--- src/rtl/byte_lane_dly_pkg.sv ---
// Shared constants and FSM state type for the byte-lane delay loader.
// Address map matches the lane's dly_addr decoding.
package byte_lane_dly_pkg;

    localparam logic [4:0] DQ_BASE = 5'd0;
    localparam logic [4:0] DQS_OUT = 5'd8;
    localparam logic [4:0] DM_OUT  = 5'd9;
    localparam logic [4:0] IN_BASE = 5'd16;
    localparam logic [4:0] DQS_IN  = 5'd24;

    localparam int OUT_CNT = 10;
    localparam int IN_CNT  = 9;

    typedef enum logic [2:0] {
        S_IDLE,
        S_FETCH,
        S_LOAD,
        S_GAP,
        S_SETTLE,
        S_SET,
        S_DONE
    } state_e;

    function automatic logic is_out(input logic [4:0] a);
        return int'(a) < int'(DQ_BASE) + OUT_CNT;
    endfunction

    function automatic logic is_in(input logic [4:0] a);
        return (int'(a) >= int'(IN_BASE)) && (int'(a) < int'(IN_BASE) + IN_CNT);
    endfunction

endpackage

--- src/rtl/byte_lane_dly_loader_if.sv ---
// Host/table side and lane side signals of the delay loader.
// master drives the host inputs; slave is the loader itself.
interface byte_lane_dly_loader_if;

    logic       wr_en;
    logic [4:0] wr_addr;
    logic [7:0] wr_data;
    logic       start;
    logic       sel_out;
    logic       sel_in;
    logic       busy;
    logic       done;
    logic [7:0] dly_data;
    logic [4:0] dly_addr;
    logic       ld_delay;
    logic       set;

    modport master (
        output wr_en, wr_addr, wr_data, start, sel_out, sel_in,
        input  busy, done, dly_data, dly_addr, ld_delay, set
    );

    modport slave (
        input  wr_en, wr_addr, wr_data, start, sel_out, sel_in,
        output busy, done, dly_data, dly_addr, ld_delay, set
    );

endinterface

--- src/rtl/byte_lane_dly_addr_seq.sv ---
// Combinational next-address search over the implemented delay addresses.
// Ascending scan, so the output group naturally precedes the input group.
module byte_lane_dly_addr_seq
    import byte_lane_dly_pkg::*;
(
    input  logic [4:0]  cur_addr,
    input  logic        from_start,
    input  logic        sel_out,
    input  logic        sel_in,
    input  logic [31:0] mask,
    output logic [4:0]  nxt_addr,
    output logic        last
);

    logic [31:0] en;
    logic        found;

    always_comb begin
        en       = '0;
        found    = 1'b0;
        nxt_addr = '0;
        for (int i = 0; i < 32; i++) begin
            en[i] = mask[i] & ((sel_out & is_out(5'(i))) | (sel_in & is_in(5'(i))));
        end
        for (int i = 31; i >= 0; i--) begin
            if (en[i] && (from_start || i > int'(cur_addr))) begin
                found    = 1'b1;
                nxt_addr = 5'(i);
            end
        end
        last = ~found;
    end

endmodule

--- src/rtl/byte_lane_dly_loader.sv ---
// Walks the local 32x8 delay table into one byte lane (ld_delay per address, then set).
// Define BYTE_LANE_DLY_DIRTY_EN to load only entries written since their last load.
module byte_lane_dly_loader
    import byte_lane_dly_pkg::*;
#(
    parameter int LD_GAP        = 0,
    parameter int SETTLE_CYCLES = 2
) (
    input  logic                  clk_div,
    input  logic                  rst,
    byte_lane_dly_loader_if.slave bus
);

    localparam logic [3:0] GAP_N    = (LD_GAP > 0) ? 4'(LD_GAP - 1) : 4'd0;
    localparam logic [3:0] SETTLE_N = 4'(SETTLE_CYCLES - 1);

    logic [7:0] mem [32];

    state_e     state_q, state_d;
    logic [4:0] ptr_q, ptr_d;
    logic [3:0] cnt_q, cnt_d;
    logic       sel_out_q, sel_out_d;
    logic       sel_in_q, sel_in_d;
    logic       busy_q, busy_d;
    logic       done_q, done_d;
    logic       set_q, set_d;
    logic       ld_q, ld_d;
    logic [4:0] addr_q, addr_d;
    logic [7:0] data_q, data_d;

    logic [31:0] mask;
    logic [4:0]  seq_nxt;
    logic        seq_last;
    logic        seq_first;

`ifdef BYTE_LANE_DLY_DIRTY_EN
    logic [31:0] dirty_q, dirty_d;

    // A write landing on the fetch cycle wins, so the new value is loaded next run
    always_comb begin
        dirty_d = dirty_q;
        if (state_q == S_FETCH) dirty_d[ptr_q] = 1'b0;
        if (bus.wr_en) dirty_d[bus.wr_addr] = 1'b1;
    end

    always_ff @(posedge clk_div) begin
        if (rst) dirty_q <= '1;
        else     dirty_q <= dirty_d;
    end

    assign mask = dirty_q;
`else
    assign mask = '1;
`endif

    always_ff @(posedge clk_div) begin
        if (bus.wr_en) mem[bus.wr_addr] <= bus.wr_data;
    end

    assign seq_first = (state_q == S_IDLE);

    byte_lane_dly_addr_seq u_seq (
        .cur_addr   (ptr_q),
        .from_start (seq_first),
        .sel_out    (seq_first ? bus.sel_out : sel_out_q),
        .sel_in     (seq_first ? bus.sel_in : sel_in_q),
        .mask       (mask),
        .nxt_addr   (seq_nxt),
        .last       (seq_last)
    );

    always_comb begin
        state_d   = state_q;
        ptr_d     = ptr_q;
        cnt_d     = cnt_q;
        sel_out_d = sel_out_q;
        sel_in_d  = sel_in_q;
        addr_d    = addr_q;
        data_d    = data_q;
        unique case (state_q)
            S_IDLE: begin
                if (bus.start) begin
                    sel_out_d = bus.sel_out;
                    sel_in_d  = bus.sel_in;
                    if (seq_last) begin
                        state_d = S_SETTLE;
                        cnt_d   = SETTLE_N;
                    end else begin
                        ptr_d   = seq_nxt;
                        state_d = S_FETCH;
                    end
                end
            end
            S_FETCH: begin
                addr_d  = ptr_q;
                data_d  = mem[ptr_q];
                state_d = S_LOAD;
            end
            S_LOAD: begin
                if (seq_last) begin
                    state_d = S_SETTLE;
                    cnt_d   = SETTLE_N;
                end else begin
                    ptr_d   = seq_nxt;
                    cnt_d   = GAP_N;
                    state_d = (LD_GAP > 0) ? S_GAP : S_FETCH;
                end
            end
            S_GAP: begin
                if (cnt_q == 4'd0) state_d = S_FETCH;
                else               cnt_d   = cnt_q - 4'd1;
            end
            S_SETTLE: begin
                if (cnt_q == 4'd0) state_d = S_SET;
                else               cnt_d   = cnt_q - 4'd1;
            end
            S_SET:   state_d = S_DONE;
            S_DONE:  state_d = S_IDLE;
            default: state_d = S_IDLE;
        endcase
    end

    // Strobes are registered decodes of the state being entered
    always_comb begin
        ld_d   = (state_d == S_LOAD);
        set_d  = (state_d == S_SET);
        done_d = (state_d == S_DONE);
        busy_d = (state_d != S_IDLE) && (state_d != S_DONE);
    end

    always_ff @(posedge clk_div) begin
        if (rst) begin
            state_q   <= S_IDLE;
            ptr_q     <= '0;
            cnt_q     <= '0;
            sel_out_q <= 1'b0;
            sel_in_q  <= 1'b0;
            busy_q    <= 1'b0;
            done_q    <= 1'b0;
            set_q     <= 1'b0;
            ld_q      <= 1'b0;
            addr_q    <= '0;
            data_q    <= '0;
        end else begin
            state_q   <= state_d;
            ptr_q     <= ptr_d;
            cnt_q     <= cnt_d;
            sel_out_q <= sel_out_d;
            sel_in_q  <= sel_in_d;
            busy_q    <= busy_d;
            done_q    <= done_d;
            set_q     <= set_d;
            ld_q      <= ld_d;
            addr_q    <= addr_d;
            data_q    <= data_d;
        end
    end

    assign bus.busy     = busy_q;
    assign bus.done     = done_q;
    assign bus.set      = set_q;
    assign bus.ld_delay = ld_q;
    assign bus.dly_addr = addr_q;
    assign bus.dly_data = data_q;

endmodule

--- src/flat_wrapper.sv ---
// flat-port wrapper written by rule: the top's interface ports become plain ports
module byte_lane_dly_loader_flat import byte_lane_dly_pkg::*;
#(
    parameter int LD_GAP        = 0,
    parameter int SETTLE_CYCLES = 2
)
  (clk_div, rst, bus_wr_en, bus_wr_addr, bus_wr_data, bus_start, bus_sel_out, bus_sel_in, bus_busy, bus_done, bus_dly_data, bus_dly_addr, bus_ld_delay, bus_set);
  byte_lane_dly_loader_if bus_i ();
  input  logic clk_div;
  input  logic rst;
  input wire logic [$bits(bus_i.wr_en)-1:0] bus_wr_en;
  input wire logic [$bits(bus_i.wr_addr)-1:0] bus_wr_addr;
  input wire logic [$bits(bus_i.wr_data)-1:0] bus_wr_data;
  input wire logic [$bits(bus_i.start)-1:0] bus_start;
  input wire logic [$bits(bus_i.sel_out)-1:0] bus_sel_out;
  input wire logic [$bits(bus_i.sel_in)-1:0] bus_sel_in;
  output wire logic [$bits(bus_i.busy)-1:0] bus_busy;
  output wire logic [$bits(bus_i.done)-1:0] bus_done;
  output wire logic [$bits(bus_i.dly_data)-1:0] bus_dly_data;
  output wire logic [$bits(bus_i.dly_addr)-1:0] bus_dly_addr;
  output wire logic [$bits(bus_i.ld_delay)-1:0] bus_ld_delay;
  output wire logic [$bits(bus_i.set)-1:0] bus_set;
  assign bus_i.wr_en = bus_wr_en;
  assign bus_i.wr_addr = bus_wr_addr;
  assign bus_i.wr_data = bus_wr_data;
  assign bus_i.start = bus_start;
  assign bus_i.sel_out = bus_sel_out;
  assign bus_i.sel_in = bus_sel_in;
  assign bus_busy = bus_i.busy;
  assign bus_done = bus_i.done;
  assign bus_dly_data = bus_i.dly_data;
  assign bus_dly_addr = bus_i.dly_addr;
  assign bus_ld_delay = bus_i.ld_delay;
  assign bus_set = bus_i.set;
  byte_lane_dly_loader #(.LD_GAP(LD_GAP), .SETTLE_CYCLES(SETTLE_CYCLES)) u_core (.clk_div(clk_div), .rst(rst), .bus(bus_i));
endmodule
--- config.mk ---
export PLATFORM = asap7
export DESIGN_NAME = byte_lane_dly_loader_flat
export DESIGN_NICKNAME = d
export VERILOG_FILES = /design/src/rtl/byte_lane_dly_pkg.sv /design/src/rtl/byte_lane_dly_loader_if.sv /design/src/rtl/byte_lane_dly_addr_seq.sv /design/src/rtl/byte_lane_dly_loader.sv /design/src/flat_wrapper.sv
export SDC_FILE = /design/constraint.sdc
export NUM_CORES = 1
export LEC_CHECK = 0
export BUFFER_PORTS_ARGS = -buffer_cell BUFx2_ASAP7_75t_R
export CAP_MARGIN = 15
export CORE_ASPECT_RATIO = 0.9
export CORE_UTILIZATION = 60
export CORNER = TC
export DETAILED_ROUTE_END_ITERATION = 8
export GPL_TIMING_DRIVEN = 0
export PLACE_DENSITY = 0.76
export SLEW_MARGIN = 15
export SYNTH_ARGS = -nofsm -noshare
export SYNTH_HDL_FRONTEND = slang
export SYNTH_SLANG_ARGS = --single-unit
--- constraint.sdc ---
# times in ps, capacitances in fF
create_clock -name clk_div -period 395 [get_ports clk_div]
set_input_delay 79 -clock clk_div [delete_from_list [all_inputs] [get_ports clk_div]]
set_output_delay 79 -clock clk_div [all_outputs]
set_load 2 [all_outputs]
* After elaboration in Yosys (flattened, before gate mapping)
Memory sizes are Yosys's and may differ from the RTL's. A register that Yosys moved wholly into a read port is not among the register bits. Cells that the tools add are included.
Storage, ports and cells: register bits 23, RAM bits 256, output and inout port bits 17, logic and storage cells 144, memories kept 1
Operators by class: add/subtract/negate cells 1, magnitude comparators 18, equality and inequality tests 12, muxes and demuxes 55, reduce and logical (&&, ||, !) cells 47
Memory list:
- u_core.mem | words 32, width 8, rd ports 1, clocked after Yosys merged registers in 1, write ports 1, RTL line byte_lane_dly_loader.sv:17 | logic [7:0] mem [32];
Operator list (number):
- $mux W5 | 21
- $gt A5 B5 Y1 const A | 9
- $mux W1 | 24
- $gt A3 B5 Y1 const A | 4
- $logic_and A1 B1 Y1 | 20
- $logic_or A1 B1 Y1 | 18
- $pmux W3 S6 | 1
- $eq A3 B3 Y1 const B | 4
- $mux W3 | 4
- $mux W4 | 3
- $pmux W4 S3 | 1
- $gt A2 B5 Y1 const A | 2
- $gt A4 B5 Y1 const A | 2
- $pmux W5 S2 | 1
- $eq A3 B2 Y1 const B | 3
- $ne A2 B2 Y1 const B | 3
- $reduce_bool A3 Y1 | 2
- $gt A1 B5 Y1 const A | 1
- $logic_not A4 Y1 | 1
- $reduce_and A2 Y1 | 2
- $reduce_and A4 Y1 | 1
- $sub A4 B1 Y4 const B | 1
- $eq A3 B1 Y1 const B | 1
- $logic_not A3 Y1 | 1
- other kinds (3) | 3

* Depth between registers and ports, before layout
Gate-level depths: netlist of run 1.
word-level depth 27, mapped depth 9

* Modules after synthesis
Synthesis of run 1 repeated with hierarchy kept, for this count alone.
Unflattened totals: cells, all modules 1658, area, all modules 207.998 um2
Modules (own cells, without submodules):
- byte_lane_dly_loader | instances 1, cells each 1548, area an instance 196.116 um2, sequential area each 83.689 um2
- byte_lane_dly_addr_seq | instances 1, cells each 110, area an instance 11.883 um2, sequential area each 0.000 um2

* Worst setup path after synthesis of run 1
Ideal clock, no wire load.
path type input -> register, start in bus_wr_addr[3], end mem u_core.mem[21][6], library setup time 18.2 ps, arrival 288.0 ps, setup slack 88.8 ps, stages 8, buffers on the path 3, cell sequence BUFx2 -> INVx1 -> AND3x1 -> BUFx2 -> NAND2x1 -> BUFx2 -> NAND2x1 -> OA21x2
RTL lines:
- start, declared | RTL line flat_wrapper.sv:12 | input wire logic [$bits(bus_i.wr_addr)-1:0] bus_wr_addr;
- end, declared | RTL line byte_lane_dly_loader.sv:17
No word-level cell before the write port.

==> run metrics, run 1 <==
placeable core area=around 330 um2; Yosys warning total=1; net count after synthesis=around 1600; Clk Latency, worst-skew pair=approximately 97 ps; clk sink count=287; final weighted congestion in routability-driven placement=between 0.6 and 0.7; Post-Synthesis Mean Instance Area=0.125 um2; vias post-DR=15026; Die Footprint=about 420 um2; DRT antenna net count=0; port buffer count=33; biggest fanout along the worst timing path=10; number of instances resized during post-cts repair=0; async set or reset register ratio after synthesis=0%; routed via count divided by cell count=approximately 8.1; CTS tree=done; placement-stage cell area=around 210 um2; H-Tree Level Count=2; largest net degree at the start of global routing=12; half-perimeter wire length of the detailed placement result=roughly 3700 um; remaining max-slew budget at the tightest pin=around 72%; result of the run=finished clean; layout net count=approximately 1700; critical register-to-register path endpoint=u_core.bus.dly_data[1]$_SDFFE_PP0P_; Synth Cell Area=203 um2; worst hold margin=16.8 ps; final-layout setup total negative slack=0 ps; ys flop type=DFFHQNx1_ASAP7_75t_R; total clock buffers created by CTS=35; number of cells on the worst reg-to-reg path=8; I/O pin count=36; area taken by flip-flops and latches=83.7 um2; Seq/Total Area, Yosys=approximately two fifths; drt drc=0; count of standard-cell rows=64; final hold violation count=0; post-layout worst setup margin=roughly 56 ps; number of global-route vias before repair=between 10000 and 15000; number of setup violations in the final report=0; GRT overflow=0; CP endpoint kind=flip-flop; flop2flop setup slack=between 50 and 60 ps; worst slack at placement=between 30 and 40 ps; launch point of the worst reg-to-reg path=u_core.ptr_q[1]$_SDFFE_PP0P_; fill cell count=between 1500 and 2000; Leakage Power=approximately 190 nW; Final Instance Area=about 220 um2; max-cap violations=0; Routed Wire Length=5220 um; Min-Delay Path Class=in -> reg; RSZ-0062 raised after global routing=no; initial core utilization=between 60% and 70%; end point of the critical path=u_core.bus.dly_data[1]$_SDFFE_PP0P_; synthesized instance count=roughly 1600; crit path DAT=between 400 and 500 ps; width of the die=21.4 um; wire length of the first global-routing pass=~7500 um; total iterations of the first detailed-routing run=4; area used by multi-input combinational logic=99.5 um2; worst supply voltage drop on vdd=between 4 and 5 mV; FMAX=2950 MHz; unique cell type count in the Yosys netlist=35; Final min period=roughly 340 ps; max-slew violation count=0; hold-fix buffer count after cts=0; Die Ht=between 15 and 20 um; gr usage total=14.8%; Clock Skew=~8.6 ps; count of routing violations after the opening detailed-route iteration=approximately 440; share of post-route cells with drive strength above 1=about a third; worst setup path class=reg -> reg; diode count=0; final total power=3.68 mW; register bit total from synthesis=about 290; required time of the critical path=484 ps; wire length per cell=2.82 um; areal power density over the cells=around 17000 mW/mm2; launch point of the critical path=u_core.ptr_q[1]$_SDFFE_PP0P_; final period utilization=a little under nine tenths; number of buffers on the longest clock path=3; clock tree root buffer cell=BUFx4_ASAP7_75t_R; layout-stage area growth over the synthesis result=6.94%; Post-CTS Setup Inserts=0; Critical Path Source Type=flip-flop; Tightest Pin Transition=a little over 90 ps; Clk pin slew, worst setup/hold paths=15 ps
## layer usage
| metal | wire (um) | share of wire, % | global-route usage, % | vias up |
|---|---|---|---|---|
| M3 | 2380 | 46 | 28.2 | 1237 |
| M2 | 1880 | 36 | 35.8 | 8074 |
| M4 | 790 | 15 | 5.04 | 127 |
| M5 | 158 | 3.0 | 3.13 | 3 |
| M7 | 0 | 0 | 0 | - |
| M6 | 9 | 0.17 | 0 | 0 |
| M1 | - | - | - | 5585 |
## state kept, by name, summed over array words and instances (netlist names)
register,cells
u_core.bus.busy,1
u_core.bus.dly_addr,5
u_core.bus.dly_data,8
u_core.bus.done,1
u_core.bus.ld_delay,1
u_core.bus.set,1
u_core.cnt_q,4
u_core.mem,256
u_core.ptr_q,5
u_core.sel_in_q,1
u_core.sel_out_q,1
u_core.state_q,3
## critical path, cell delays in order, from the launching register on
cell and delay, ps:
DFFHQNx1_ASAP7_75t_R 66, BUFx12f_ASAP7_75t_R 31, BUFx12f_ASAP7_75t_R 24, BUFx4f_ASAP7_75t_R 29, OA211x2_ASAP7_75t_R 34, OR3x1_ASAP7_75t_R 39
AO33x2_ASAP7_75t_R 44, OA21x2_ASAP7_75t_R 27, AO21x2_ASAP7_75t_R 26
## cells in the mapped netlist, types with 2 or more instances
| master | instances | area share [%] |
|---|---|---|
| NOR2x1_ASAP7_75t_R | 114 | 4.9 |
| AO31x2_ASAP7_75t_R | 2 | 0.23 |
| AO21x1_ASAP7_75t_R | 152 | 6.6 |
| AND2x2_ASAP7_75t_R | 25 | 1.1 |
| AND5x1_ASAP7_75t_R | 2 | 0.12 |
| OA21x2_ASAP7_75t_R | 159 | 8.0 |
| AO21x2_ASAP7_75t_R | 8 | 0.40 |
| BUFx2_ASAP7_75t_R | 104 | 3.7 |
| AND4x1_ASAP7_75t_R | 10 | 0.50 |
| OA211x2_ASAP7_75t_R | 138 | 7.9 |
| OR4x1_ASAP7_75t_R | 2 | 0.10 |
| NAND2x1_ASAP7_75t_R | 265 | 11 |
| OR3x1_ASAP7_75t_R | 79 | 3.4 |
| AO32x1_ASAP7_75t_R | 5 | 0.29 |
| BUFx3_ASAP7_75t_R | 3 | 0.13 |
| AND3x1_ASAP7_75t_R | 34 | 1.5 |
| BUFx12f_ASAP7_75t_R | 3 | 0.39 |
| BUFx4f_ASAP7_75t_R | 12 | 0.69 |
| OAI21x1_ASAP7_75t_R | 5 | 0.29 |
| DFFHQNx1_ASAP7_75t_R | 287 | 41 |
| OR2x2_ASAP7_75t_R | 8 | 0.35 |
| AOI21x1_ASAP7_75t_R | 2 | 0.12 |
| INVx1_ASAP7_75t_R | 169 | 3.6 |
| AO33x2_ASAP7_75t_R | 16 | 1.2 |
| BUFx6f_ASAP7_75t_R | 15 | 1.1 |
## worst min-delay path by stage
stage	startpoint	to	slack, ps	cells past startpoint
5_1_grt	rst	u_core.bus.busy$_SDFF_PP0_	12	3
3_5_place_dp	u_core.cnt_q[3]$_SDFFE_PP0P_	u_core.cnt_q[3]$_SDFFE_PP0P_	62	2
4_1_cts	rst	u_core.bus.busy$_SDFF_PP0_	12	3
6_report	rst	u_core.bus.busy$_SDFF_PP0_	17	3
2_1_floorplan	u_core.cnt_q[3]$_SDFFE_PP0P_	u_core.cnt_q[3]$_SDFFE_PP0P_	59	2
3_3_place_gp	u_core.cnt_q[3]$_SDFFE_PP0P_	u_core.cnt_q[3]$_SDFFE_PP0P_	61	2
## logic make-up (layout without fill, tap and decap cells)
| family | count (synthesis) | after routing | share of synthesized area (%) |
|---|---|---|---|
| xor+xnor | 1 | 1 | 0.0791 |
| flops | 287 | 287 | 41.3 |
| simple gates | 541 | 541 | 23.5 |
| buf+inv | 307 | 399 | 9.71 |
| compound gates | 493 | 493 | 25.5 |
## layout by cell type (no fill, tap or decap), drive strengths merged
cell type / count
OA211: 138
AOI221: 1
AOI22: 1
NOR2: 114
AO32: 6
AND2: 25
BUF: 227
OAI21: 5
AND4: 10
AO33: 16
NAND3: 1
OA21: 159
AOI211: 1
AOI21: 2
NAND2: 265
AO21: 160
OR3: 80
AO31: 2
OR2: 8
OA31: 1
DFFHQN: 287
AO221: 1
INV: 172
AND3: 34
AND5: 2
OR4: 2
XOR2: 1
## cell type report
type	count	area share [%]
plain buffers	137	5.63
clock buffers	57	3.60
clock inverters	2	0.0672
inverters	170	3.45
multi-input cells	1035	45.8
flip-flops and latches	287	38.6
well taps	128	1.72
repair buffers	33	1.11
## stage by stage
| step | std cells | util (%) |
|---|---|---|
| final | 1849 | 64.9 |
| after global routing | 1849 | 64.9 |
| after CTS | 1849 | 64.9 |
| after detailed placement | 1790 | 62.6 |
| after global placement | 1790 | 62.6 |
| after floorplan | 1629 | - |
## power breakdown
group / internal [mW] / switching (mW)
clock: 0.358 / 0.305
combinational: 0.854 / 0.803
sequential: 1.21 / 0.148
total: 2.42 / 1.26
(Power assumes the default switching activity.)
==> run 2: changes to the inputs <==
CORE_UTILIZATION = 63   (was 60)
PLACE_DENSITY = 0.79   (was 0.76)
==> run metrics, run 2 (synthesized netlist as in run 1, its figures left out) <==
result of the run=finished clean; Clk Latency, worst-skew pair=96 ps; clk sink count=around 290; Tightest Pin Transition=just under 90 ps; layout-stage area growth over the synthesis result=7.29%; Post-CTS Setup Inserts=0; CTS tree=done; port buffer count=33; placeable core area=between 300 and 400 um2; remaining max-slew budget at the tightest pin=about 73%; largest net degree at the start of global routing=12; Die Ht=between 15 and 20 um; crit path DAT=about 430 ps; worst supply voltage drop on vdd=5.91 mV; RSZ-0062 raised after global routing=no; max-slew violation count=0; half-perimeter wire length of the detailed placement result=3640 um; areal power density over the cells=~17000 mW/mm2; Clock Skew=about 7 ps; fraction of power consumed by combinational cells=between 40% and 50%; Routed Wire Length=between 5000 and 6000 um; net switching power=1.25 mW; number of setup violations in the final report=0; final weighted congestion in routability-driven placement=around 0.66; Critical Path Source Type=flip-flop; total iterations of the first detailed-routing run=4; number of buffers on the longest clock path=3; final-layout setup total negative slack=0 ps; fill cell count=approximately 1700; biggest fanout along the worst timing path=10; gr usage total=between 15 and 20%; Die Footprint=around 400 um2; required time of the critical path=482 ps; routed via count divided by cell count=between 8 and 9; commonest cells after routing, fill and taps aside=287 x DFFHQNx1_ASAP7_75t_R, 265 x NAND2x1_ASAP7_75t_R, 169 x INVx1_ASAP7_75t_R; worst hold margin=approximately 17 ps; Largest register FFs=256; Clk pwr share=around a fifth; width of the die=approximately 21 um; wire length of the first global-routing pass=around 7400 um; total clock buffers created by CTS=35; most frequent standard cell in the layout excluding fill and tap cells=DFFHQNx1_ASAP7_75t_R; hold-fix buffer count after cts=0; Seq pwr share=36.5%; final period utilization=between 80% and 90%; vias post-DR=about 15000; Clk pin slew, worst setup/hold paths=between 15 and 20 ps; wire length per cell=between 2 and 3 um; number of cells on the worst reg-to-reg path=8; share of post-route cells with drive strength above 1=around a third; Min-Delay Path Class=in -> reg; Switching Share=between 30 and 40%; max-cap violations=0; worst setup path class=reg -> reg; count of standard-cell rows=62; I/O pin count=36; internal power consumption=2.47 mW; drt drc=0; Final min period=approximately 340 ps; CP endpoint kind=flip-flop; Most flops, register=u_core.mem; GRT overflow=0; Hold Path Depth=3; number of instances resized during post-cts repair=0; final hold violation count=0; number of global-route vias before repair=around 13000; count of routing violations after the opening detailed-route iteration=roughly 410; diode count=0; Leakage Power=between 150 and 200 nW; FMAX=around 2900 MHz; layout net count=approximately 1700; DRT antenna net count=0; initial core utilization=between 60 and 70%; clock tree root buffer cell=BUFx4_ASAP7_75t_R; H-Tree Level Count=2
==> run 2: changes by cell type in the layout (fill, tap and decap cells not counted), sizes merged <==
cell,before,now
INV,172,171
BUF,227,229
==> run 2: stage by stage <==
step           setup slack [ps]  util (%)  instance area [um2]  power, mW  instances
2_1_floorplan              88.8         -                  203       2.73       1629
4_1_cts                    65.5      69.0                  218       3.69       1846
3_3_place_gp               42.8      66.2                  209       2.98       1786
6_report                   55.7      69.0                  218       3.72       1846
5_1_grt                    54.0      69.0                  218       3.80       1846
3_5_place_dp               41.7      66.2                  209       2.99       1786
==> run 2: worst paths after layout <==
path	start	end	slack (ps)
setup / recovery	u_core.ptr_q[1]$_SDFFE_PP0P_	u_core.bus.dly_data[3]$_SDFFE_PP0P_	56
hold reg to reg	u_core.cnt_q[3]$_SDFFE_PP0P_	u_core.cnt_q[3]$_SDFFE_PP0P_	62
hold / removal	rst	u_core.bus.busy$_SDFF_PP0_	17
setup reg to reg	u_core.ptr_q[1]$_SDFFE_PP0P_	u_core.bus.dly_data[3]$_SDFFE_PP0P_	56
==> run 2: area by class of cell <==
| type | count | area (um2) | area share [%] |
|---|---|---|---|
| inverters | 170 | 7.48 | 3.44 |
| multi-input cells | 1035 | 99.5 | 45.7 |
| flip-flops and latches | 287 | 83.7 | 38.5 |
| repair buffers | 33 | 2.41 | 1.11 |
| clock inverters | 1 | 0.0729 | 0.0335 |
| well taps | 124 | 3.62 | 1.66 |
| plain buffers | 137 | 12.2 | 5.61 |
| clock buffers | 59 | 8.70 | 4.00 |
==> run 2: power by group through the flow <==
stage | combinational [mW] | clock, mW | sequential [mW]
finish | 1.65 | 0.715 | 1.36
floorplan | 1.37 | 0 | 1.36
detailed placement | 1.61 | 0 | 1.38
global route | 1.69 | 0.741 | 1.37
global placement | 1.60 | 0 | 1.38
CTS | 1.62 | 0.713 | 1.36
==> run 2: routing by layer <==
| layer | GRT usage [%] | wire (um) | up-vias | share of wire [%] |
|---|---|---|---|---|
| M7 | 0 | 0 | - | 0 |
| M3 | 29.3 | 2340 | 1224 | 46 |
| M4 | 4.64 | 757 | 115 | 15 |
| M2 | 37.3 | 1840 | 8134 | 36 |
| M6 | 0.126 | 12 | 0 | 0.24 |
| M1 | - | - | 5586 | - |
| M5 | 2.81 | 124 | 5 | 2.4 |
==> run 2: critical path, cell delays in order (launching register included) <==
cell and delay (ps):
DFFHQNx1_ASAP7_75t_R 66, BUFx12f_ASAP7_75t_R 30, BUFx12f_ASAP7_75t_R 26, BUFx4f_ASAP7_75t_R 27, OA211x2_ASAP7_75t_R 34, OR3x1_ASAP7_75t_R 40
AO33x2_ASAP7_75t_R 45, OA21x2_ASAP7_75t_R 26, AO21x2_ASAP7_75t_R 25
==> run 3: changes to the inputs <==
ABC_AREA = 1   (was not set)
CORE_UTILIZATION = 62   (was 63)
PLACE_DENSITY = 0.78   (was 0.79)
REMOVE_ABC_BUFFERS = 1   (was not set)
==> run metrics, run 3 <==
layout-stage area growth over the synthesis result=5.80%; wire length per cell=2.33 um; DRT antenna net count=0; largest net degree at the start of global routing=47; diode count=0; Clk pin slew, worst setup/hold paths=16 ps; Clock Skew=just over 7 ps; RSZ-0062 raised after global routing=no; count of standard-cell rows=62; Leakage Power=roughly 180 nW; launch point of the worst reg-to-reg path=u_core.ptr_q[1]$_SDFFE_PP0P_; width of the die=between 20 and 25 um; result of the run=finished clean; Final min period=386 ps; final weighted congestion in routability-driven placement=0.571; biggest fanout along the worst timing path=between 40 and 50; async set or reset register ratio after synthesis=0%; number of buffer and inverter instances along the worst setup path=5; Routed Wire Length=~4000 um; remaining max-slew budget at the tightest pin=between 10% and 20%; I/O pin count=36; Seq/Total Area, Yosys=a little over two fifths; total iterations of the first detailed-routing run=4; synthesized instance count=around 1600; Synth Cell Area=198 um2; max-slew violation count=0; critical register-to-register path endpoint=u_core.bus.dly_data[5]$_SDFFE_PP0P_; Largest register FFs=between 200 and 300; clock tree root buffer cell=BUFx4_ASAP7_75t_R; GRT overflow=0; cell family with most CP delay=buffers and inverters; final period utilization=97.6%; flop2flop setup slack=roughly 9.4 ps; dominant cells by area after synthesis=DFFHQNx1_ASAP7_75t_R 42%, AO21x1_ASAP7_75t_R 11%, NOR2x1_ASAP7_75t_R 8.6%; non-filler cells, final=between 1500 and 2000; ys flop type=DFFHQNx1_ASAP7_75t_R; hold-fix buffer count after cts=0; areal power density over the cells=15400 mW/mm2; total clock buffers created by CTS=35; final hold violation count=0; worst stage delay on the critical path=approximately 64 ps; port buffer count=35; number of setup violations in the final report=0; Clk Latency, worst-skew pair=just under 100 ps; worst supply voltage drop on vdd=approximately 4.9 mV; Min-Delay Path Class=in -> reg; most common cell in the synthesized netlist=DFFHQNx1_ASAP7_75t_R; Tightest Pin Transition=268 ps; max-cap violations=0; share of post-route cells with drive strength above 1=between 15 and 20%; gr usage total=~12%; Die Ht=around 19 um; placeable core area=~310 um2; most frequent standard cell in the layout excluding fill and tap cells=DFFHQNx1_ASAP7_75t_R; most common library cells after synthesis=287 x DFFHQNx1_ASAP7_75t_R, 252 x AO21x1_ASAP7_75t_R, 240 x INVx1_ASAP7_75t_R; commonest cells after routing, fill and taps aside=284 x DFFHQNx1_ASAP7_75t_R, 252 x AO21x1_ASAP7_75t_R, 233 x INVx1_ASAP7_75t_R; startpoint of the most critical hold path=bus_wr_data[7]; clk sink count=287; initial core utilization=around 63%; hold worst-path end=u_core.mem[29][7]$_DFFE_PP_; drt drc=0; FMAX=roughly 2600 MHz; Yosys warning total=1; amount of wire on M4 after detailed routing=448 um; Critical Path Source Type=flip-flop; routed via count divided by cell count=approximately 8; unique cell type count in the Yosys netlist=29; CP endpoint kind=flip-flop; Final Instance Area=about 210 um2; wire length of the first global-routing pass=roughly 6200 um; Die Footprint=between 300 and 400 um2; register bit total from synthesis=~290; required time of the critical path=between 400 and 500 ps; number of cells in the design after placement=1660; H-Tree Level Count=2; final total power=3.22 mW; cell type contributing the most total cell area after synthesis=DFFHQNx1_ASAP7_75t_R; number of global-route vias before repair=11771; half-perimeter wire length of the detailed placement result=2570 um; number of cells on the worst reg-to-reg path=11; fill cell count=roughly 1600; Post-Synthesis Mean Instance Area=between 0.1 and 0.15 um2; crit path DAT=about 460 ps; total M3 wirelength after detailed routing=1930 um; most used cell, CP=AOI22x1_ASAP7_75t_R; CTS tree=done; number of buffers on the longest clock path=3; Cell Chain, Critical Path=BUFx6f, INVx6, NAND2x2, INVx4, BUFx12, BUFx10, AO221x1, AOI22x1, NAND2x1, AOI22x1, AOI21x1; Hold Path Depth=2; layout net count=approximately 1600; worst setup path class=reg -> reg; vias post-DR=approximately 14000; Max stage delay cell, worst path=DFFHQNx2_ASAP7_75t_R; placement-stage cell area=199 um2; area share of the largest cell type after synthesis=42.3%; count of routing violations after the opening detailed-route iteration=384; Most flops, register=u_core.mem; Layout Utilization=between 60% and 70%; M2 wire length=around 1600 um
## run 3: cell types whose count changed after synthesis, sizes merged, moves of 35 or more
cell / change
AOI21: +58
NAND2: -139
OR3: -75
AO21: +93
OAI21: +35
NOR2: +83
OA211: -133
INV: +75
AO221: +61
## run 3: area by class of cell
class                      instances  area [um2]  area share, %
multi-input combinational        956        95.3           45.6
sequential                       287        83.7           40.0
inverter                         245        11.3           5.40
clock buffer                      60        8.75           4.18
timing repair buffer              53        6.20           2.96
tap                              124        3.62           1.73
clock inverter                     2       0.190         0.0906
timing repair inverter             1      0.0583         0.0279
## run 3: cell families after synthesis
logic type / Yosys count / share of synthesized area (%)
AOI/OAI and AO/OA: 592 / 31.7
buffers and inverters: 354 / 9.52
DFF: 287 / 42.3
and+or+nand+nor: 364 / 16.5
## run 3: worst max-delay path by stage
stage	cells after the start	to	startpoint
after floorplan	8	u_core.bus.dly_data[7]$_SDFFE_PP0P_	u_core.ptr_q[0]$_SDFFE_PP0P_
after global placement	8	u_core.bus.dly_data[7]$_SDFFE_PP0P_	u_core.ptr_q[0]$_SDFFE_PP0P_
after detailed placement	11	u_core.bus.dly_data[1]$_SDFFE_PP0P_	u_core.ptr_q[1]$_SDFFE_PP0P_
after CTS	9	u_core.bus.busy$_SDFF_PP0_	u_core.ptr_q[3]$_SDFFE_PP0P_
after global routing	10	u_core.bus.dly_data[5]$_SDFFE_PP0P_	u_core.ptr_q[0]$_SDFFE_PP0P_
final	11	u_core.bus.dly_data[5]$_SDFFE_PP0P_	u_core.ptr_q[1]$_SDFFE_PP0P_
## run 3: layer usage
layer	part of all wire, %	vias up	global-route usage (%)
M7	0	-	0
M6	0	0	0
M5	1.5	0	1.81
M4	11	69	2.62
M3	48	763	24.4
M2	40	7538	30.7
M1	-	5224	-
## run 3: metrics by stage
| step | setup slack [ps] | TNS, ps | hold slack (ps) |
|---|---|---|---|
| after CTS | 1.44 | 0 | 6.93 |
| after global routing | 1.89 | 0 | 3.73 |
| after floorplan | -488 | -5699 | 51.4 |
| after global placement | -863 | -11328 | 53.0 |
| final | 9.37 | 0 | 11.3 |
| after detailed placement | -120 | -1450 | 54.8 |
## run 3: timing repair
action / in CTS / in global routing
gates resized for setup: 12 / 2
pin swaps: 0 / 1
setup buffers: 3 / 0
cloned: 1 / 0
endpoints found under the setup margin: 10 / 9
## run 3: power breakdown
group / switching, mW / total [mW] / leakage [nW] / internal, mW
clock network: 0.310 / 0.720 / 11.7 / 0.411
registers: 0.0950 / 1.27 / 65.1 / 1.18
logic: 0.671 / 1.22 / 100 / 0.553
